--- config.mk ---
export PLATFORM = ihp-sg13g2
export DESIGN_NAME = mem_block_mover
export DESIGN_NICKNAME = d
export VERILOG_FILES = /design/src/rtl/cpu_mem_pkg.sv /design/src/rtl/mem_block_mover.sv
export SDC_FILE = /design/constraint.sdc
export NUM_CORES = 1
export LEC_CHECK = 0
export ABC_AREA = 1
export CAP_MARGIN = 20
export CORE_ASPECT_RATIO = 1.5
export CORE_UTILIZATION = 53
export CTS_BUF_LIST = sg13g2_buf_16
export CTS_CLUSTER_DIAMETER = 50
export DETAILED_ROUTE_END_ITERATION = 8
export DONT_BUFFER_PORTS = 1
export GPL_TIMING_DRIVEN = 0
export PLACE_DENSITY = 0.74
export SLEW_MARGIN = 40
export SYNTH_ARGS = -nofsm -noshare
export SYNTH_HDL_FRONTEND = slang
export SYNTH_SLANG_ARGS = --single-unit
--- constraint.sdc ---
create_clock -name clk -period 1.95 [get_ports clk]
set_input_delay 0.195 -clock clk [delete_from_list [all_inputs] [get_ports clk]]
set_output_delay 0.195 -clock clk [all_outputs]
set_load 0.02 [all_outputs]
--- src/rtl/cpu_mem_pkg.sv ---
// Shared widths, state encoding and mode constants for the block mover.
package cpu_mem_pkg;
  localparam int ADDR_W = 8;
  localparam int DATA_W = 16;
  localparam int LEN_W  = 9;

  typedef enum logic [1:0] {
    ST_IDLE  = 2'd0,
    ST_READ  = 2'd1,
    ST_WRITE = 2'd2,
    ST_DONE  = 2'd3
  } state_e;

  localparam logic MODE_COPY = 1'b0;
  localparam logic MODE_FILL = 1'b1;
endpackage

--- src/rtl/mem_block_mover.sv ---
// Block copy / fill engine mastering the write port of a 256x16 single-port memory.
// state | meaning: IDLE wait for start; READ latch source word; WRITE store one word; DONE one-cycle done pulse
module mem_block_mover
  import cpu_mem_pkg::*;
(
  input  logic              clk,
  input  logic              reset,
  input  logic              start,
  input  logic              mode,
  input  logic [ADDR_W-1:0] src_addr,
  input  logic [ADDR_W-1:0] dst_addr,
  input  logic [LEN_W-1:0]  length,
  input  logic [DATA_W-1:0] fill_value,
  input  logic              abort,
  output logic              busy,
  output logic              done,
  output logic [LEN_W-1:0]  words_done,
  output logic              mem_enable,
  output logic [ADDR_W-1:0] mem_address,
  output logic [DATA_W-1:0] mem_data_in,
  input  logic [DATA_W-1:0] mem_data_out
);

  state_e            state_q, state_d;
  logic              mode_q, mode_d;
  logic [ADDR_W-1:0] src_q, src_d;
  logic [ADDR_W-1:0] dst_q, dst_d;
  logic [LEN_W-1:0]  rem_q, rem_d;
  logic [DATA_W-1:0] fill_q, fill_d;
  logic [DATA_W-1:0] data_q, data_d;
  logic [LEN_W-1:0]  words_q, words_d;
  logic [ADDR_W-1:0] addr_hold_q, addr_hold_d;
  logic [DATA_W-1:0] din_hold_q, din_hold_d;

  always_ff @(posedge clk or posedge reset) begin
    if (reset) begin
      state_q     <= ST_IDLE;
      mode_q      <= MODE_COPY;
      src_q       <= '0;
      dst_q       <= '0;
      rem_q       <= '0;
      fill_q      <= '0;
      data_q      <= '0;
      words_q     <= '0;
      addr_hold_q <= '0;
      din_hold_q  <= '0;
    end else begin
      state_q     <= state_d;
      mode_q      <= mode_d;
      src_q       <= src_d;
      dst_q       <= dst_d;
      rem_q       <= rem_d;
      fill_q      <= fill_d;
      data_q      <= data_d;
      words_q     <= words_d;
      addr_hold_q <= addr_hold_d;
      din_hold_q  <= din_hold_d;
    end
  end

  always_comb begin
    state_d     = state_q;
    mode_d      = mode_q;
    src_d       = src_q;
    dst_d       = dst_q;
    rem_d       = rem_q;
    fill_d      = fill_q;
    data_d      = data_q;
    words_d     = words_q;
    mem_enable  = 1'b0;
    mem_address = addr_hold_q;
    mem_data_in = din_hold_q;

    case (state_q)
      ST_IDLE: begin
        if (start) begin
          mode_d  = mode;
          src_d   = src_addr;
          dst_d   = dst_addr;
          rem_d   = length;
          fill_d  = fill_value;
          words_d = '0;
          if (length == '0)            state_d = ST_DONE;
          else if (mode == MODE_FILL)  state_d = ST_WRITE;
          else                         state_d = ST_READ;
        end
      end
      ST_READ: begin
        mem_address = src_q;
        if (abort) begin
          state_d = ST_IDLE;
        end else begin
          data_d  = mem_data_out;
          src_d   = src_q + ADDR_W'(1);
          state_d = ST_WRITE;
        end
      end
      ST_WRITE: begin
        mem_address = dst_q;
        mem_data_in = (mode_q == MODE_FILL) ? fill_q : data_q;
        // Abort must suppress the write in the same cycle, not the next.
        mem_enable  = !abort;
        if (abort) begin
          state_d = ST_IDLE;
        end else begin
          dst_d   = dst_q + ADDR_W'(1);
          words_d = words_q + LEN_W'(1);
          rem_d   = rem_q - LEN_W'(1);
          if (rem_q == LEN_W'(1))       state_d = ST_DONE;
          else if (mode_q == MODE_FILL) state_d = ST_WRITE;
          else                          state_d = ST_READ;
        end
      end
      ST_DONE: state_d = ST_IDLE;
      default: state_d = ST_IDLE;
    endcase

    addr_hold_d = mem_address;
    din_hold_d  = mem_data_in;
  end

  assign busy       = (state_q == ST_READ) || (state_q == ST_WRITE);
  assign done       = (state_q == ST_DONE);
  assign words_done = words_q;

endmodule

==> metrics.txt, run 1 <==
status complete, but fails checks; failing checks fanout limit; share of the synthesized area in the top cell type 57.4%; # diodes 0; number of remaining DRC errors 0; Tapcell Cnt 0; minimum clock period 1720 ps; Slew Viols, Final 0; Post-synth top cells dfrbpq_1 (93), nand2_1 (74), inv_1 (54), a21oi_1 (51), nor2_1 (36); core box area 14600 µm²; clock skew 8.64 ps; share of layout cells above drive strength 1 7.03%; Root Driver buf_16; critical path startpoint category flop; Slew @ Worst Pin 313 ps; setup TNS 0 ps; antenna violations before repair 0; worst path bufs/invs 6; internal power 5.85 mW; pwr dens 906 nW/µm²; critical-path maximum fanout 8; clk sink count 93; hold_buf cts 0; Max-slew headroom 87.5%; final RePlAce weighted congestion 0.517; DIE WIDTH 135 µm; CTS tree built; Arrival @ worst endpoint 1820 ps; Cell variety after synth 25; Max Clk Rate 0.580 GHz; GRT Residual Overflow 0; Num CTS Buffers 17; Synth area leaders dfrbpq_1 (57%), mux2_1 (7.3%), nand2_1 (6.8%), a21oi_1 (5.8%), inv_1 (3.7%); Port Buf Inserts 0; Metal2 wire length 9070 µm; endpoints failing hold 0; post-placement setup slack 235 ps; Metal3 Wirelength 6450 µm; sw frac 28.3%; critical path's most frequent cell nor2_2; max-fanout violation count 1; Pleak 406 nW; 1st-iter DRT viols 278; Synth Instances 469; most numerous cell in the Yosys netlist dfrbpq_1; DRT Wirelength 16300 µm; DR WL/cell 31.0 µm; worst setup margin 227 ps; Placement Rows 39; register area share after synthesis 57.4%; WS Path Type reg2reg; Crit. End Element flop; first-pass GRT wire length 25400 µm; Post-CTS Repair Setup Buffers 0; Via-to-Cell Ratio 6.62; slowest stage delay, CP 260 ps; peak supply drop 7.38 mV; Req. time, crit path 2050 ps; syn avg cell area 16.9 µm²; Ys Warns 1; Gates resized, CTS repair 0; Die Y 185 µm; Nets 587; Metal4 wire length 765 µm; Combinational Power Share 26.8%; largest net degree at the start of global routing 17; #FFs+latches synth 93; RSZ-0062 raised after global routing no; clock latency at the later pin of the worst-skew pair 220 ps; setup violators final 0; Synth Flop Type dfrbpq_1; Die Area 24900 µm²; router iterations before antenna repair 4; Net Switching 2.30 mW; Tot GR Track Use 9.52%; area grow syn2layout 13.3%; Ports 98; CP delay by family, top buffers and inverters; clk slew on worst S/H paths 30 ps; Clk pwr share 22.3%; Via Count 3483; H-tree depth 4; CP max stage cell nor2_2; Post-DP HPWL 13100 µm; Cell Area, Synth 7940 µm²; fin crit share 88.4%; clock buffer depth 2; Seq pwr share 50.8%; remaining antenna violation count 0; cell taking the most area after synthesis dfrbpq_1; vias in the first global route 3545; CP Cell Sequence inv_2 > nor2_2 > inv_4 > buf_1 > nor2_2 > nor2_2 > inv_4 > buf_4 > buf_1 > a21oi_1 > a21o_1; Initial Util 54.2%; Max Cap Viol 0; Worst Hold Class in2reg; Post-Syn Nets 531
## kinds of logic after synthesis
family	share of synthesized area [%]
simple gates	15.6
compound gates	13.2
flops	57.4
buf+inv	6.29
mux	7.32
xor+xnor	0.183
## per-stage QoR
| step | cells | hold slack, ps | cell area, µm² | utilization [%] | total power [mW] |
|---|---|---|---|---|---|
| global route | 526 | 64.3 | 8990 | 61.4 | 8.59 |
| detailed placement | 506 | 281 | 8210 | 56.0 | 6.36 |
| finish | 526 | 97.5 | 8990 | 61.4 | 8.15 |
| floorplan | 469 | 266 | 7940 | - | 5.69 |
| CTS | 526 | 71.0 | 8990 | 61.4 | 8.21 |
| global placement | 469 | 275 | 7940 | 54.2 | 6.17 |
## final cells by class
cell class | instances | area (µm²)
sequential | 93 | 4560
multi-input combinational | 298 | 2880
clock buffer | 17 | 771
fill | 767 | 5650
buffer | 19 | 161
clock inverter | 3 | 16.3
timing repair buffer | 37 | 269
inverter | 59 | 339
## power groups by stage
stage          clock (mW)  combinational [mW]  sequential (mW)
6_report             1.82                2.19             4.14
3_3_place_gp            0                2.03             4.14
5_1_grt              1.92                2.46             4.21
3_5_place_dp            0                2.20             4.16
2_1_floorplan           0                1.63             4.06
4_1_cts              1.85                2.22             4.15
## final timing paths
kind | from | end | slack (ps) | cells past startpoint
setup / recovery | state_q[1]$_DFFE_PP0P_ | rem_q[2]$_DFFE_PP0P_ | 230 | 11
hold / removal | dst_addr[5] | dst_q[5]$_DFFE_PP0P_ | 100 | 2
max in group asynchronous | reset | src_q[0]$_DFFE_PP0P_ | 930 | 5
setup reg to reg | state_q[1]$_DFFE_PP0P_ | rem_q[2]$_DFFE_PP0P_ | 230 | 11
min in group asynchronous | reset | src_q[7]$_DFFE_PP0P_ | 440 | 3
hold reg to reg | rem_q[4]$_DFFE_PP0P_ | rem_q[4]$_DFFE_PP0P_ | 280 | 2
## sequential cells by signal, summed over array words and instances (netlist names)
register,cells
dst_q,8
words_done,9
addr_hold_q,8
data_q,16
rem_q,9
src_q,8
state_q,2
fill_q,16
din_hold_q,16
mode_q,1
## routing by layer
metal	global-route usage, %	vias up	part of all wire, %
Metal1	-	1744	-
Metal2	26.0	1622	56
Metal3	13.2	117	40
Metal4	0.297	0	4.7
Metal5	0	-	0
## placed cells by master (no fill, tap or decap), drive strengths merged, types with 7 or more instances in the layout
cell type / n
a21oi: 51
a22oi: 27
buf: 73
dfrbpq: 93
inv: 62
mux2: 32
nand2: 74
nand2b: 7
nand3: 12
nor2: 41
nor2b: 9
nor3: 9
o21ai: 29
Power figures use the tool's default switching activity.
==> run 2: changes to the inputs <==
CORE_UTILIZATION = 50   (was 53)
PLACE_DENSITY = 0.68   (was 0.74)
clock period = 1.99 ns   (was 1.95 ns; I/O delays follow)
==> run 2 against run 1 <==
- the flow still finishes with violations (fanout limit)
- clock-buffer cell count stayed put
- die area is 4.6% higher
- first-iteration DRC count fell by 16%
- utilization shrank 3.2 points
- combinational power fell by 2%
- register-to-register slack better by 60 ps
- clock power hardly changed
- sequential share of layout area about the same
- flip-flop and latch count unchanged
- hold slack got worse by 4.8 ps
- critical path type is now reg2out
- largest cell class unchanged
- largest power group unchanged
==> metrics.txt, run 2 (synthesis gave the netlist of run 1 again) <==
status complete, but fails checks; failing checks fanout limit; hold depth 2 (unchanged); Die Area 26100 µm² (+4.6%); clock buffer depth 2 (unchanged); Num CTS Buffers 17 (unchanged); router iterations before antenna repair 4 (unchanged); RSZ-0062 raised after global routing no; critical-path maximum fanout 8 (unchanged); first-pass GRT wire length 25000 µm (-1.4%); share of layout cells above drive strength 1 7.43% (+0.39 points); Via Count 3391 (-2.6%); Req. time, crit path 1790 ps (-260 ps); vias in the first global route 3422 (-3.5%); Max Clk Rate 0.558 GHz; Nets 586 (-0.17%); Post-DP HPWL 13100 µm (+0.50%); clk slew on worst S/H paths 30 ps (about the same); critical path startpoint category flop; CTS tree built; setup violators final 0 (unchanged); Port Buf Inserts 0 (unchanged); remaining antenna violation count 0 (unchanged); endpoints failing hold 0 (unchanged); clock skew 15.4 ps (+6.81 ps); core box area 15500 µm² (+5.5%); Root Driver buf_16; minimum clock period 1790 ps; clk sink count 93 (unchanged); most frequent cells in the layout dfrbpq_1 (93), nand2_1 (74), inv_1 (56), a21oi_1 (51), buf_1 (46); Worst Hold Class in2reg; final RePlAce weighted congestion 0.517 (about the same); setup TNS 0 ps (unchanged); DRT Wirelength 16300 µm (+0.11%); Crit. End Element output pin; Die Y 189 µm (+2.4%); Final Core Density 58.2% (-3.2 points); Ports 98 (unchanged); Placement Rows 40 (+2.6%); Gates resized, CTS repair 0 (unchanged); GRT Residual Overflow 0 (unchanged); 1st-iter DRT viols 234 (-16%); Max Cap Viol 0 (unchanged); area grow syn2layout 13.3% (about the same); Via-to-Cell Ratio 6.46 (-2.5%); hold_buf cts 0 (unchanged); largest net degree at the start of global routing 17 (unchanged); Arrival @ worst endpoint 1590 ps (-230 ps); Slew Viols, Final 0 (unchanged); Tot GR Track Use 8.84% (-0.68 points); antenna violations before repair 0 (unchanged); Pleak 463 nW (+14%); H-tree depth 4 (unchanged); pwr dens 890 nW/µm² (-1.8%); DIE WIDTH 138 µm (+2.2%); Max-slew headroom 86.9% (-0.58 points); clock latency at the later pin of the worst-skew pair 220 ps (about the same); # diodes 0 (unchanged); Slew @ Worst Pin 328 ps (+14.5 ps); Register-to-Register Path Depth 12 (+1); Tapcell Cnt 0 (unchanged); number of remaining DRC errors 0 (unchanged); WS Path Type reg2out; Post-CTS Repair Setup Buffers 0 (unchanged); DR WL/cell 31.1 µm (+0.30%); Largest regs data_q x16, din_hold_q x16, fill_q x16; max-fanout violation count 1 (unchanged); commonest non-fill, non-tap cell in the layout dfrbpq_1; fin crit share 90.1%; peak supply drop 7.40 mV (+0.29%); Initial Util 51.3% (-2.8 points)
run 2: routing by layer:
| metal | up-vias | global-route usage, % | wire length, µm |
|---|---|---|---|
| Metal4 | 2 | 0.355 | 489 |
| Metal1 | 1751 | - | - |
| Metal2 | 1556 | 24.2 | 9130 |
| Metal3 | 82 | 12.4 | 6660 |
| Metal5 | - | 0 | 23 |
run 2: final cells by class:
class	instances	area, µm²
clock buffer	17	771
multi-input combinational	298	2880
fill	800	6470
buffer	19	161
sequential	93	4560
timing repair buffer	36	265
clock inverter	3	16.3
inverter	59	339
run 2: worst paths after layout:
path,slack (ps),endpoint,startpoint
max,200,mem_address[4],state_q[1]$_DFFE_PP0P_
min,90,dst_q[5]$_DFFE_PP0P_,dst_addr[5]
max reg2reg,290,rem_q[4]$_DFFE_PP0P_,state_q[1]$_DFFE_PP0P_
min reg2reg,290,rem_q[5]$_DFFE_PP0P_,rem_q[5]$_DFFE_PP0P_
max in group asynchronous,1080,data_q[0]$_DFFE_PP0P_,reset
min in group asynchronous,360,words_done[7]$_DFFE_PP0P_,reset
run 2: worst max-delay path, cell delays in order (launching register included):
cell	delay (ps)
dfrbpq_1	210
inv_2	50
nor2_2	90
inv_4	40
buf_1	150
buf_1	130
buf_2	130
buf_1	120
buf_2	150
o21ai_1	300
run 2: metrics by stage:
| step | hold slack, ps | cells | power (mW) | setup slack [ps] | instance area (µm²) |
|---|---|---|---|---|---|
| finish | 92.7 | 525 | 8.00 | 197 | 8990 |
| CTS | 79.2 | 525 | 8.05 | 27.7 | 8990 |
| global placement | 276 | 469 | 6.05 | 445 | 7940 |
| detailed placement | 284 | 505 | 6.23 | 281 | 8200 |
| floorplan | 266 | 469 | 5.58 | 771 | 7940 |
| global route | 50.3 | 525 | 8.41 | 20.1 | 8990 |
run 2: where the power goes:
part | internal, mW | switching (mW)
registers | 3.75 | 0.305
clock network | 1.24 | 0.562
logic | 0.746 | 1.40
==> run 3: changes to the inputs <==
CORE_UTILIZATION = 35   (was 50)
PLACE_DENSITY = unset   (was 0.68)
==> run 3 against run 2 <==
- clock skew fell by 3.9 ps
- clock power hardly changed
- critical path type unchanged
- register-to-register slack barely moved
- largest power group unchanged
- maximum frequency rose by 1.3%
- wire length grew 9.3%
- die area up 33%
- first-iteration DRC count is 35% lower
- the flow still finishes with violations (fanout limit)
- clock-buffer cell count is the same
==> metrics.txt, run 3 (synthesis gave the netlist of run 1 again) <==
status complete, but fails checks; failing checks fanout limit; router iterations before antenna repair 4 (unchanged); setup violators final 0 (unchanged); pwr dens 892 nW/µm² (+0.26%); clk sink count 93 (unchanged); internal power 5.74 mW (about the same); Num CTS Buffers 17 (unchanged); share of layout cells above drive strength 1 7.77% (+0.34 points); Initial Util 35.7% (-16 points); DRT Wirelength 17800 µm (+9.3%); number of remaining DRC errors 0 (unchanged); fin crit share 89.0% (-1.1 points); Req. time, crit path 1790 ps (about the same); Tot GR Track Use 7.16% (-1.7 points); Slew @ Worst Pin 314 ps (-13.9 ps); endpoints failing hold 0 (unchanged); 1st-iter DRT viols 152 (-35%); clock buffer depth 2 (unchanged); Clk pwr share 22.5% (about the same); max-fanout violation count 1 (unchanged); clk slew on worst S/H paths 30 ps (about the same); Net Switching 2.31 mW (+1.7%); RSZ-0062 raised after global routing no; Slew Viols, Final 0 (unchanged); Max Cap Viol 0 (unchanged); Ports 98 (unchanged); H-tree depth 4 (unchanged); commonest non-fill, non-tap cell in the layout dfrbpq_1; clock latency at the later pin of the worst-skew pair 220 ps (about the same); first-pass GRT wire length 26700 µm (+6.9%); core box area 22200 µm² (+44%); Via Count 3417 (+0.77%); # diodes 0 (unchanged); final RePlAce weighted congestion 0.525 (+1.6%); WS Path Type reg2out; critical-path maximum fanout 8 (unchanged); Pleak 879 nW (+90%); Post-CTS Repair Setup Buffers 0 (unchanged); Worst Hold Class in2reg; most frequent cells in the layout dfrbpq_1 (93), nand2_1 (74), inv_1 (55), a21oi_1 (51), buf_1 (48); CTS tree built; Max-slew headroom 87.5% (+0.56 points); area grow syn2layout 13.6%; largest net degree at the start of global routing 17 (unchanged); Via-to-Cell Ratio 6.47 (+0.19%); clock skew 11.5 ps (-3.91 ps); critical path startpoint category flop; Placement Rows 48 (+20%); Die Area 34700 µm² (+33%); setup TNS 0 ps (unchanged); Combinational Power Share 27.2% (+0.3 points); sw frac 28.7% (+0.33 points); vias in the first global route 3499 (+2.3%); DIE WIDTH 158 µm (+15%); Max Clk Rate 0.565 GHz (+1.3%); Seq pwr share 50.3% (-0.4 points); Root Driver buf_16; hold_buf cts 0 (unchanged); GRT Residual Overflow 0 (unchanged); Nets 589 (+0.51%); Die Y 219 µm (+16%); remaining antenna violation count 0 (unchanged); Largest regs data_q x16, din_hold_q x16, fill_q x16; Port Buf Inserts 0 (unchanged); DR WL/cell 33.8 µm (+8.7%); Tapcell Cnt 0 (unchanged); minimum clock period 1770 ps (-22.6 ps); Post-DP HPWL 14500 µm (+11%); Arrival @ worst endpoint 1570 ps (-20 ps); Final Core Density 40.6% (-18 points); Crit. End Element output pin; antenna violations before repair 0 (unchanged); peak supply drop 7.31 mV (-1.2%)
[run 3: cell count changes in the layout (fill, tap and decap cells not counted)]
cell   previous run  this run
buf_1            46        48
inv_2             4         5
buf_2             7         8
inv_1            56        55
[run 3: final cells by class]
type	instances	area [µm²]
Clock buffer	17	771
Inverter	59	341
Buffer	19	161
Clock inverter	3	16.3
Fill cell	1351	13200
Sequential cell	93	4560
Multi-Input combinational cell	298	2880
Timing Repair Buffer	39	288
[run 3: final timing paths]
check | endpoint | slack, ps | cells after the start | from
max | mem_address[3] | 220 | 9 | state_q[1]$_DFFE_PP0P_
max in group asynchronous | dst_q[1]$_DFFE_PP0P_ | 1220 | 4 | reset
max reg2reg | rem_q[4]$_DFFE_PP0P_ | 290 | 12 | state_q[1]$_DFFE_PP0P_
min | dst_q[5]$_DFFE_PP0P_ | 100 | 2 | dst_addr[5]
min reg2reg | rem_q[5]$_DFFE_PP0P_ | 290 | 2 | rem_q[5]$_DFFE_PP0P_
min in group asynchronous | words_done[1]$_DFFE_PP0P_ | 420 | 3 | reset
[run 3: stage by stage]
stage / std cells / power (mW) / hold slack, ps / area, µm² / worst slack (ps)
6_report: 528 / 8.05 / 99.6 / 9020 / 219
5_1_grt: 528 / 8.49 / 43.6 / 9020 / 4.50
4_1_cts: 528 / 8.12 / 80.3 / 9010 / 40.8
3_5_place_dp: 508 / 6.28 / 284 / 8220 / 216
3_3_place_gp: 469 / 6.09 / 275 / 7940 / 418
2_1_floorplan: 469 / 5.58 / 266 / 7940 / 771
[run 3: routing by layer]
| metal | track usage (%) | routed length (µm) |
|---|---|---|
| Metal5 | 0 | 0 |
| Metal4 | 0.153 | 351 |
| Metal3 | 11.2 | 7810 |
| Metal2 | 17.9 | 9670 |
[run 3: power groups by stage]
stage	sequential, mW	combinational (mW)	clock, mW
after CTS	4.06	2.22	1.84
after global routing	4.11	2.47	1.91
final	4.05	2.19	1.81
after detailed placement	4.08	2.21	0
after floorplan	3.98	1.60	0
after global placement	4.06	2.03	0
[run 3: timing repair]
item,4_1_cts,5_1_grt
endpoints found under the setup margin,8,11
pin swaps,1,1
endpoints found under the hold margin,0,0
gates resized for setup,1,3
[run 3: critical path, stage by stage, from the launching register on]
cell and delay, ps:
dfrbpq_1 210, inv_2 50, nor2_2 100, inv_4 40
buf_2 130, buf_1 120, buf_2 130, buf_1 120
buf_2 150, o21ai_1 290
